$ cat src/rtl/fetch_align.sv
// Instruction fetch and RV32IC realignment stage: word fetch into a halfword queue,
// one instruction per cycle into the IF/ID register, static BTFN prediction.
module fetch_align #(
    parameter logic [31:0] BOOT_ADDR = 32'h8000_0000,
    parameter int          QDEPTH    = 4
) (
    input  logic        clk_i,
    input  logic        rstn_i,
    input  logic        stallF_i,
    input  logic        redirect_i,
    input  logic [31:0] redirect_pc_i,
    output logic        imem_req_o,
    output logic [31:0] imem_addr_o,
    input  logic        imem_gnt_i,
    input  logic        imem_rvalid_i,
    input  logic [31:0] imem_rdata_i,
    output logic [31:0] pcF_o,
    output logic [31:0] instrF_o,
    output logic        tb_update_o,
    output logic        bTakenF_o
);
    localparam int          QW  = $clog2(QDEPTH);
    localparam logic [31:0] NOP = 32'h0000_0013;

    logic [15:0]   q [QDEPTH];
    logic [QW-1:0] rd_ptr, wr_ptr;
    logic [QW:0]   count;
    logic [31:0]   fpc, ipc;
    logic          req_q, outstanding, discard, req_half;

    logic [15:0]   h0, h1;
    logic [31:0]   instr, imm, target;
    logic          need2, avail, issue, taken, flush, granted, push;
    logic          is_jal, is_br;
    logic [1:0]    npop, npush;
    logic [QW:0]   count_next;
    logic          out_next, discard_next, req_next;

    always_comb begin
        h0     = q[rd_ptr];
        h1     = q[rd_ptr + QW'(1)];
        need2  = (h0[1:0] == 2'b11);
        avail  = need2 ? (count > (QW+1)'(1)) : (count != '0);
        issue  = avail && !stallF_i && !redirect_i;
        instr  = need2 ? {h1, h0} : {16'h0000, h0};
        is_jal = (instr[6:0] == 7'b1101111);
        is_br  = (instr[6:0] == 7'b1100011);
        taken  = issue && need2 && (is_jal || (is_br && instr[31]));
        imm    = is_jal ? {{12{instr[31]}}, instr[19:12], instr[20], instr[30:21], 1'b0}
                        : {{20{instr[31]}}, instr[7], instr[30:25], instr[11:8], 1'b0};
        target = ipc + imm;
        flush  = redirect_i || taken;

        granted = req_q && imem_gnt_i;
        // Responses to a flushed request, or arriving in a flush cycle, belong to the old path.
        push    = imem_rvalid_i && outstanding && !discard && !flush;
        npush   = !push ? 2'd0 : (req_half ? 2'd1 : 2'd2);
        npop    = !issue ? 2'd0 : (need2 ? 2'd2 : 2'd1);
        count_next = count + (QW+1)'(npush) - (QW+1)'(npop);

        out_next     = granted || (outstanding && !imem_rvalid_i);
        discard_next = 1'b0;
        req_next     = 1'b0;
        if (flush) begin
            discard_next = out_next;
            req_next     = !out_next;
        end else begin
            discard_next = discard && out_next;
            if (req_q && !imem_gnt_i)
                req_next = 1'b1;
            else
                req_next = !out_next && (count_next <= (QW+1)'(QDEPTH - 2));
        end
    end

    assign imem_req_o  = req_q;
    assign imem_addr_o = {fpc[31:2], 2'b00};

    always_ff @(posedge clk_i or negedge rstn_i) begin
        if (!rstn_i) begin
            req_q       <= 1'b0;
            outstanding <= 1'b0;
            discard     <= 1'b0;
            req_half    <= 1'b0;
            fpc         <= BOOT_ADDR;
            ipc         <= BOOT_ADDR;
            rd_ptr      <= '0;
            wr_ptr      <= '0;
            count       <= '0;
            pcF_o       <= BOOT_ADDR;
            instrF_o    <= NOP;
            tb_update_o <= 1'b0;
            bTakenF_o   <= 1'b0;
        end else begin
            req_q       <= req_next;
            outstanding <= out_next;
            discard     <= discard_next;
            if (granted)
                req_half <= fpc[1];

            if (redirect_i) begin
                fpc <= redirect_pc_i & 32'hFFFF_FFFE;
                ipc <= redirect_pc_i & 32'hFFFF_FFFE;
            end else if (taken) begin
                fpc <= target;
                ipc <= target;
            end else begin
                if (granted)
                    fpc <= (fpc & 32'hFFFF_FFFC) + 32'd4;
                if (issue)
                    ipc <= ipc + (need2 ? 32'd4 : 32'd2);
            end

            if (flush) begin
                rd_ptr <= '0;
                wr_ptr <= '0;
                count  <= '0;
            end else begin
                rd_ptr <= rd_ptr + QW'(npop);
                wr_ptr <= wr_ptr + QW'(npush);
                count  <= count_next;
            end

            // IF/ID register: redirect forces a bubble even under stall; pcF holds on bubbles.
            if (redirect_i) begin
                instrF_o    <= NOP;
                tb_update_o <= 1'b0;
                bTakenF_o   <= 1'b0;
            end else if (!stallF_i) begin
                if (issue) begin
                    pcF_o       <= ipc;
                    instrF_o    <= instr;
                    tb_update_o <= 1'b1;
                    bTakenF_o   <= taken;
                end else begin
                    instrF_o    <= NOP;
                    tb_update_o <= 1'b0;
                    bTakenF_o   <= 1'b0;
                end
            end
        end
    end

    // First word after a halfword-aligned target only contributes its upper half.
    always_ff @(posedge clk_i) begin
        if (push) begin
            if (req_half) begin
                q[wr_ptr] <= imem_rdata_i[31:16];
            end else begin
                q[wr_ptr]          <= imem_rdata_i[15:0];
                q[wr_ptr + QW'(1)] <= imem_rdata_i[31:16];
            end
        end
    end
endmodule

$ cat config.mk
export PLATFORM = asap7
export DESIGN_NAME = fetch_align
export DESIGN_NICKNAME = d
export VERILOG_FILES = /design/src/rtl/fetch_align.sv
export SDC_FILE = /design/constraint.sdc
export NUM_CORES = 1
export LEC_CHECK = 0
export ABC_AREA = 1
export BUFFER_PORTS_ARGS = -buffer_cell BUFx2_ASAP7_75t_R
export CAP_MARGIN = 20
export CORE_ASPECT_RATIO = 1.75
export CORE_MARGIN = 1
export CORE_UTILIZATION = 50
export CORNER = TC
export DETAILED_ROUTE_END_ITERATION = 8
export PLACE_DENSITY = 0.71
export SETUP_SLACK_MARGIN = 5.0
export SLEW_MARGIN = 20
export SYNTH_ARGS = -nofsm -noshare
export SYNTH_HDL_FRONTEND = slang
export SYNTH_SLANG_ARGS = --single-unit
$ cat constraint.sdc
# times in ps, capacitances in fF
create_clock -name clk_i -period 1665 [get_ports clk_i]
set_input_delay 416.25 -clock clk_i [delete_from_list [all_inputs] [get_ports clk_i]]
set_output_delay 416.25 -clock clk_i [all_outputs]
set_load 3 [all_outputs]
# After elaboration in Yosys (flattened, before gate mapping)

Memories as Yosys holds them, arrays and structs flattened.
Index checks and enable logic that the tools add are counted.

Memories: 1
Memory bits (writable): 64
Register bits: 141
Logic and storage cells: 95

Eq/ne operators: 4
Bitwise gates (word level): 3
Reduce and logical (&&, ||, !) cells: 27
Magnitude comparators: 2
Add/subtract/negate cells: 9
Multiplexer cells: 36

Memory list:

| memory | depth | width | read ports | clocked after memory_dff | write ports | line | source |
|---|---|---|---|---|---|---|---|
| q      | 4     | 16    | 2          | 0                        | 2           | 25   | `logic [15:0] q [QDEPTH];` |

Operators by type and width:

| operator                                                        | count |
|---|---|
| 2-to-1 mux 32 bit                                               | 10 |
| adder 32 x 3 -> 32 bit                                          | 1 |
| adder 32 x 3 -> 32 bit (second input constant)                  | 1 |
| adder 32 bit                                                    | 1 |
| 2-to-1 mux 20 bit                                               | 1 |
| 2-to-1 mux 1 bit                                                | 16 |
| 2-to-1 mux 16 bit                                               | 1 |
| == test 7 bit (second input constant)                           | 2 |
| logical AND 1 bit                                               | 13 |
| 2-to-1 mux 2 bit                                                | 6 |
| nonzero test 3 bit                                              | 3 |
| zero test 1 bit                                                 | 7 |
| 2-to-1 mux 3 bit                                                | 2 |
| adder 2 x 1 -> 2 bit (second input constant)                    | 2 |
| adder 2 bit                                                     | 2 |
| adder 3 x 2 -> 3 bit                                            | 1 |
| greater-than comparator 3 x 1 -> 1 bit (second input constant)  | 1 |
| less-or-equal comparator 3 x 2 -> 1 bit (second input constant) | 1 |
| logical OR 1 bit                                                | 3 |
| AND reduction 3 bit                                             | 1 |
| subtractor 3 x 2 -> 3 bit                                       | 1 |
| == test 2 bit (second input constant)                           | 1 |
| != test 2 x 1 -> 1 bit (second input constant)                  | 1 |
| inverter 1 bit                                                  | 2 |
| bitwise OR 1 bit                                                | 1 |

# Logic depth before layout (Yosys ltp)

Gate-level depths: netlist (run 1).
An unclocked memory read counts as a cell.

Word-level depth: 17
Mapped depth: 23

# Worst setup path before layout (run 1)

No wires, ideal clock.

Path kind: input -> register
From: input port redirect_i
To: register req_q, in the netlist imem_req_o
Path buffers: 1
Cell stages on the path: 14
Slack: 809.3 ps
Setup time: 25.5 ps
Required time: 1,639.5 ps
Arrival time: 830.2 ps
Cells stage by stage: BUFx2 -> INVx1 -> NAND3x1 -> NOR2x1 -> NAND2x2 -> NAND2x2 -> NOR2x2 -> AND2x4 -> FAx1 -> FAx1 -> XOR2x2 -> XOR2x2 -> NOR2x1 -> OAI21x1

Cells in the longest elaborated chain, start to end: 14

RTL lines:

| element                                 | line | source |
|---|---|---|
| start: declaration                      | 10   | `input logic redirect_i,` |
| zero test 1 bit                         | 44   | `issue = avail && !stallF_i && !redirect_i;` |
| logical AND 1 bit                       | 44   |  |
| logical AND 1 bit (2 in a row)          | 48   | `taken = issue && need2 && (is_jal \|\| (is_br && instr[31]));` |
| logical OR 1 bit                        | 52   | `flush = redirect_i \|\| taken;` |
| zero test 1 bit                         | 56   | `push = imem_rvalid_i && outstanding && !discard && !flush;` |
| logical AND 1 bit                       | 56   |  |
| 2-to-1 mux 2 bit                        | 57   | `npush = !push ? 2'd0 : (req_half ? 2'd1 : 2'd2);` |
| adder 3 x 2 -> 3 bit                    | 59   | `count_next = count + (QW+1)'(npush) - (QW+1)'(npop);` |
| subtractor 3 x 2 -> 3 bit               | 59   |  |
| less-or-equal comparator 3 x 2 -> 1 bit | 72   | `req_next = !out_next && (count_next <= (QW+1)'(QDEPTH - 2));` |
| logical AND 1 bit                       | 72   |  |
| 2-to-1 mux 1 bit                        | 69   | `if (req_q && !imem_gnt_i)` |
| 2-to-1 mux 1 bit (*)                    | 64   | `if (flush) begin` |
| named net req_next                      | 37   | `logic out_next, discard_next, req_next;` |
| end signal: assignment                  | 95   | `req_q <= req_next;` |
| end: declaration                        | 29   | `logic req_q, outstanding, discard, req_half;` |

Mark *: on every way through the listed nets, which the timed path passes. The rest lies on a longest branch.
A chain may end at the register's enable or synchronous reset.

==> summary.md, run 1 <==
| Metric | Value |
|---|---|
| Status | `finished, final reports clean` |
| Setup Buffers After CTS | `0` |
| Largest family of logic cells by synthesized area | `compound AO/OA/AOI/OAI gates` |
| # H-tree levels | `1` |
| Post-cts gate resize count | `0` |
| Skew-Pair Late Insertion Delay | `between 80 and 90 ps` |
| Delay-heaviest family, CP | `simple AND/OR/NAND/NOR gates` |
| Maximum clock rate | `about 1100 MHz` |
| Post-synthesis simple-gate area fraction | `27.2%` |
| Startpoint Class | `flop` |
| Sequential fraction of the synthesis area | `29.0%` |
| Period Utilization, post-route | `between 50% and 60%` |
| HPWL after detailed placement | `4740 um` |
| Max incr delay on CP | `82 ps` |
| First-pass iteration count of the detailed router | `4` |
| Die Y | `31.3 um` |
| Nets@finish | `2341` |
| Setup crit end kind | `flop` |
| Critical path type | `flop to flop` |
| Wire length per cell | `2.34 um` |
| RSZ-0062 raised after global routing | `false` |
| Synth Instances | `approximately 2100` |
| Die Footprint | `586 sq um` |
| Adder-cell share of the synthesized area | `0.167%` |
| Ys flop type | `DFFASRHQNx1` |
| CP max FO | `54` |
| Clock-pin slew on the worst setup and hold paths | `approximately 17 ps` |
| Core ar. | `487 sq um` |
| Via density | `7.36` |
| Crit path DAT | `between 900 and 1000 ps` |
| Vias in the first global route | `~17000` |
| Cell mode on critical path | `NAND2x2` |
| Fin Setup TNS | `0 ps` |
| Total CTS buffers | `13` |
| Routed Antenna Nets | `0` |
| First-pass GRT wire length | `~9000 um` |
| Slowest stage cell on the critical path | `AND3x2` |
| Antenna Cells | `0` |
| Vias after detailed routing | `18321` |
| Syn Std Cell Area | `between 200 and 250 sq um` |
| Worst Tran Pin Value | `254 ps` |
| Total wire length | `5830 um` |
| CP required | `1735 ps` |
| 1st-iter DRT viols | `391` |
| Tmin final | `918 ps` |
| All-Layer GR Usage | `12.0%` |
| Compound-cell area share of the yosys netlist | `31.0%` |
| PD cells | `3270 nW/um^2` |
| Pleak | `a little under 200 nW` |
| Row count | `108` |
| Initial Util | `50.3%` |
| Worst vdd ir | `0.00187 V` |
| Final hold viol count | `0` |
| FF+latch count, synth | `roughly 200` |
| I/O pin count | `169` |
| CTS sink count | `202` |
| Largest net degree at the start of global routing | `76` |
| Area growth from synthesis to layout | `7.78%` |
| Skew final | `8.57 ps` |
| Layout cell share with drive strength beyond 1 | `19.0%` |
| Synth warn | `1` |
| Routability congestion estimate | `0.628` |
| Leading cell type in the layout, fill and taps excluded | `INVx1` |
| Hold_ws | `55.1 ps` |
| Final setup fails | `0` |
| Syn_area_per_cell | `0.118 sq um` |
| Worst-path cell chain | `BUFx3 -> INVx6 -> NOR2x1 -> NOR2x1 -> NOR2x1 -> NAND2x2 -> NOR2x2 -> NAND2x2 -> OAI21x1 -> NAND2x2 -> NAND2x2 -> NOR2x2 -> AND3x2 -> AND2x2 -> INVx1 -> AO21x1 -> AOI21x1 -> AOI21x1` |
| Max-cap viol count | `0` |
| CTS tree | `done` |
| Clk buf depth | `3` |
| Overall Power | `0.863 mW` |
| Port Buf Inserts | `164` |
| Worst Path Buf+Inv | `3` |
| Post-synthesis cell type count | `49` |
| Slew margin rel. | `20.6%` |
| Most frequent cells in the layout | `INVx1 (315), NOR2x1 (212), NAND2x1 (200)` |
| Asr flop ratio synth | `between 60% and 70%` |
| Worst Hold Class | `flop to flop` |
| Final Slew Violations | `0` |
| XOR/XNOR Fraction of Synth Area | `under 10%` |
| Die width | `between 15 and 20 um` |
| Cts hold-fix bufs | `0` |
| DRC | `0` |
| Gr ovfl total | `0` |
| Clock root cell | `BUFx8` |
[layout make-up]
class | count | area, sq um
inverter | 324 | 14.4
clock buffer | 18 | 4.81
clock inverter | 2 | 0.452
fill | 2667 | 223
multi-input combinational | 1413 | 148
tap | 216 | 6.30
sequential | 202 | 71.0
tie | 141 | 6.17
timing repair buffer | 174 | 13.0
[through the flow]
step	utilization (%)	instance area (sq um)	worst slack [ps]	instances
detailed placement	53.2	259	688	2470
finish	54.2	264	747	2490
global route	54.2	264	705	2490
floorplan	-	251	809	2221
CTS	54.2	264	755	2490
global placement	53.2	259	702	2470
[registers in the layout, summed over array words and instances, names as in the netlist, 2 cells and up]
signal,count
q,64
instrF_o,32
fpc,31
ipc,31
pcF_o,31
count,3
rd_ptr,2
wr_ptr,2
[power breakdown]
| part | switching, mW | internal, mW |
|---|---|---|
| Combinational | 0.306 | 0.187 |
| Clock | 0.0521 | 0.0615 |
| Sequential | 0.0493 | 0.208 |
| Total | 0.408 | 0.456 |
[cell usage after synthesis, types with 2 or more instances]
library cell  count  area (sq um)
INVx2             3         0.175
AOI22x1          33          4.81
AND2x2          109          9.54
DFFHQNx1         64          18.7
BUFx6f            6         0.875
DFFASRHQNx1     138          52.3
INVx1           318          13.9
AND4x1            3         0.306
BUFx3             9         0.787
NOR2x2            5         0.729
OAI21x1         155          18.1
NAND2x2           7          1.02
NAND3x1          43          6.90
AND3x2            3         0.306
NOR2x1          212          18.5
OA22x2            6         0.875
BUFx4f            3         0.350
OAI22x1          14          2.04
OR2x2             5         0.437
BUFx2           118          8.60
NOR3x1            8          1.28
AND5x1            5         0.583
AOI21x1         135          15.7
BUFx12f           3         0.787
OA211x2           3         0.350
AND3x1           63          5.51
AO22x1           43          5.64
NAND2x1         200          17.5
FAx1              2         0.408
OR3x1            34          2.97
AO21x1          177          15.5
AO32x1           30          3.50
OA21x2           55          5.61
XNOR2x2           2         0.321
AND2x4            3         0.437
XOR2x2           29          4.65
AO221x1          24          3.50
[path summary, 6_finish.rpt]
| path | startpoint | to | slack [ps] | depth (start not counted) |
|---|---|---|---|---|
| max | rd_ptr[0] | q[1][5] | 747 | 18 |
| min in group asynchronous | rstn_i | pcF_o[24] | 346 | 1 |
| max reg2reg | rd_ptr[0] | q[1][5] | 747 | 18 |
| min reg2reg | q[3][11] | q[3][11] | 55 | 1 |
| min | q[3][11] | q[3][11] | 55 | 1 |
| max in group asynchronous | rstn_i | pcF_o[31] | 1117 | 2 |
[per-layer routing]
layer  GRT usage, %  wire [um]  vias up
M2             24.2       1890    10235
M1                -          -     7073
M3             29.0       3340      910
M4             1.64        445       97
M5             2.25        146        4
M7                0          0        -
M6                0          0        2
[cells by family (layout without fill, tap and decap cells)]
logic type                 count (synthesis)  after routing
adders and majority gates                  2              2
other                                      2            141
AOI/OAI and AO/OA                        677            677
DFF                                      202            202
and+or+nand+nor                          703            703
xor gates and xnor gates                  31             31
buffers and inverters                    465            518
[worst reg2reg max path, stage delays in order (launching register included)]
cell,delay (ps)
DFFASRHQNx1,55
BUFx3,61
INVx6,98
NOR2x1,47
NOR2x1,19
NOR2x1,17
NAND2x2,33
NOR2x2,72
NAND2x2,81
OAI21x1,32
NAND2x2,24
NAND2x2,34
NOR2x2,61
AND3x2,85
AND2x2,61
INVx1,60
AO21x1,43
AOI21x1,15
AOI21x1,11
No activity file was read; power rests on OpenSTA's default activity.
==> run 2, diff against run 1 <==
Settings changed: PLACE_DENSITY 0.71 to 0.73.
Clock period 1665 ps to 750 ps, I/O delays scaled along.
==> run 2 against run 1 <==
Effect of this change:
- flip-flop and latch count stayed put
- final cell count is 0.48% higher
- die area stayed put
==> summary.md, run 2 (synthesis results as in run 1) <==
| Metric | Value |
|---|---|
| Status | `finished, final reports clean` |
| PD cells | `7180 nW/um^2 (+120%)` |
| Die Footprint | `586 sq um (unchanged)` |
| CP required | `822 ps (-913 ps)` |
| CTS tree | `done` |
| Hold_sp | `q[3][14]` |
| Total CTS buffers | `12 (-1)` |
| Hold Crit Endpoint | `q[3][14]` |
| Critical path type | `flop to flop` |
| CP max FO | `44 (-19%)` |
| Worst Hold Class | `flop to flop` |
| Gr ovfl total | `0 (unchanged)` |
| RSZ-0062 raised after global routing | `false` |
| Startpoint Class | `flop` |
| Routed Antenna Nets | `0 (unchanged)` |
| Reg-to-Reg Start | `rd_ptr[0]` |
| DRC | `0 (unchanged)` |
| CTS sink count | `202 (unchanged)` |
| Hold_ws | `55.4 ps (+0.333 ps)` |
| # H-tree levels | `1 (unchanged)` |
| All-Layer GR Usage | `11.9% (-0.061 points)` |
| M2 Usage GRT | `23.8% (-0.43 points)` |
| Fin Setup TNS | `0 ps (unchanged)` |
| Vias after detailed routing | `18462 (+0.77%)` |
| Worst vdd ir | `0.00410 V (+120%)` |
| Hold Crit Depth | `1 (unchanged)` |
| Clock root cell | `BUFx8` |
| Gr busiest metal | `M3` |
| Max-cap viol count | `0 (unchanged)` |
| Routability congestion estimate | `0.683 (+8.6%)` |
| Grt M3 use | `28.6% (-0.43 points)` |
| Total wire length | `5820 um (-0.17%)` |
| Die width | `18.7 um (unchanged)` |
| Final setup fails | `0 (unchanged)` |
| Setup crit end kind | `flop` |
| Worst Tran Pin Value | `229 ps (-25.0 ps)` |
| Core ar. | `487 sq um (unchanged)` |
| First-pass iteration count of the detailed router | `4 (unchanged)` |
| Layout cell share with drive strength beyond 1 | `19.4% (+0.38 points)` |
| Cts hold-fix bufs | `0 (unchanged)` |
| Port Buf Inserts | `164 (unchanged)` |
| HPWL after detailed placement | `4750 um (+0.23%)` |
| Clock-pin slew on the worst setup and hold paths | `19 ps (+2 ps)` |
| Top Registers | `q (64), instrF_o (32)` |
| Period Utilization, post-route | `93.8% (+39 points)` |
| Final Slew Violations | `0 (unchanged)` |
| Max FFs per register | `64 (unchanged)` |
| Most frequent cells in the layout | `INVx1 (316), NOR2x1 (212), NAND2x1 (200)` |
| Leading cell type in the layout, fill and taps excluded | `INVx1` |
| Skew final | `10.7 ps (+2.17 ps)` |
| Largest register by flop count | `q` |
| Nets@finish | `2352 (+0.47%)` |
| Largest net degree at the start of global routing | `77 (+1.3%)` |
| Slew margin rel. | `28.4% (+7.8 points)` |
| Antenna Cells | `0 (unchanged)` |
| Area growth from synthesis to layout | `8.02%` |
| Fillers | `2662 (-0.19%)` |
| First-pass GRT wire length | `8950 um (-0.18%)` |
| Skew-Pair Late Insertion Delay | `85 ps (+3 ps)` |
| Maximum clock rate | `1420 MHz (+30%)` |
| M4 Track Usage GR | `1.75% (+0.11 points)` |
| Critical R2R Capture | `q[1][5]` |
| Setup slack, reg-to-reg | `46 ps (-701 ps)` |
| Die Y | `31.3 um (unchanged)` |
| Final hold viol count | `0 (unchanged)` |
| Vias in the first global route | `17268 (+0.75%)` |
| R2R cell count | `19 (+1)` |
| 1st-iter DRT viols | `320 (-18%)` |
| Via density | `7.38 (+0.29%)` |
| Row count | `108 (unchanged)` |
| I/O pin count | `169 (unchanged)` |
| Wire length per cell | `2.32 um (-0.65%)` |
| Clk buf depth | `3 (unchanged)` |
| Initial Util | `50.3% (unchanged)` |
| Pleak | `197 nW (+0.77%)` |
| Tmin final | `704 ps (-214 ps)` |
| Crit path DAT | `776 ps (-213 ps)` |
[run 2: cell count changes in the layout (fill, tap and decap cells not counted), moves of 2 or more]
cell   before  now
BUFx3       8   18
BUFx8       6    3
BUFx4       1    3
INVx3       1    3
[run 2: how the worst max path moves through the flow]
stage / from / to / slack, ps / cells after the start
floorplan: redirect_i / imem_req_o / 123 / 14
global placement: rd_ptr[0] / imem_req_o / 27 / 19
detailed placement: rd_ptr[0] / imem_req_o / 18 / 19
CTS: rd_ptr[0] / q[1][5] / 19 / 18
global route: rd_ptr[0] / q[1][5] / 22 / 18
finish: rd_ptr[0] / q[1][5] / 46 / 19
[run 2: area by class of cell]
type | count | area, sq um | area share [%]
clock inverter | 5 | 0.598 | 0.226
multi-input combinational | 1413 | 148 | 55.9
timing repair buffer | 186 | 14.2 | 5.37
clock buffer | 15 | 3.94 | 1.49
tap | 216 | 6.30 | 2.38
inverter | 324 | 14.4 | 5.45
tie | 141 | 6.17 | 2.33
sequential | 202 | 71.0 | 26.8
[run 2: metal layers]
metal / share of wire [%] / vias to the layer above / wire length (um)
M4: 8.5 / 129 / 494
M1: - / 7096 / -
M3: 56 / 1026 / 3280
M6: 0 / 0 / 0
M5: 3.4 / 0 / 196
M7: 0 / - / 0
M2: 32 / 10211 / 1840
[run 2: critical path, stage by stage (launching register included)]
cell         delay (ps)
DFFASRHQNx1          79
BUFx6f               52
AND2x2               36
INVx1                10
NAND2x1              14
NAND2x1              14
NAND2x2              31
NOR2x2               26
NAND2x2              38
OAI21x1              26
NAND2x2              20
NAND2x2              31
NOR2x2               54
INVx1                24
AO21x2               35
NOR2x1               52
INVx2                65
AO21x1               39
AOI21x1              15
AOI21x1              11
[run 2: timing repair]
action,in CTS,in global routing
hold endpoints to repair,0,0
gates resized for setup,0,1
setup buffers,0,1
setup endpoints to repair,0,13
[run 2: metrics by stage]
stage | power [mW] | utilization (%) | std cells | worst slack, ps | instance area (sq um)
finish | 1.90 | 54.4 | 2502 | 46.4 | 265
global route | 1.97 | 54.4 | 2502 | 21.6 | 265
CTS | 1.90 | 54.3 | 2501 | 19.0 | 264
detailed placement | 1.68 | 53.4 | 2481 | 18.2 | 260
global placement | 1.66 | 53.4 | 2481 | 27.0 | 260
floorplan | 1.53 | - | 2221 | 123 | 251
[run 2: report_power, final]
group	internal, mW	switching (mW)
clock	0.113	0.114
sequential	0.460	0.103
combinational	0.420	0.689
total	0.994	0.906
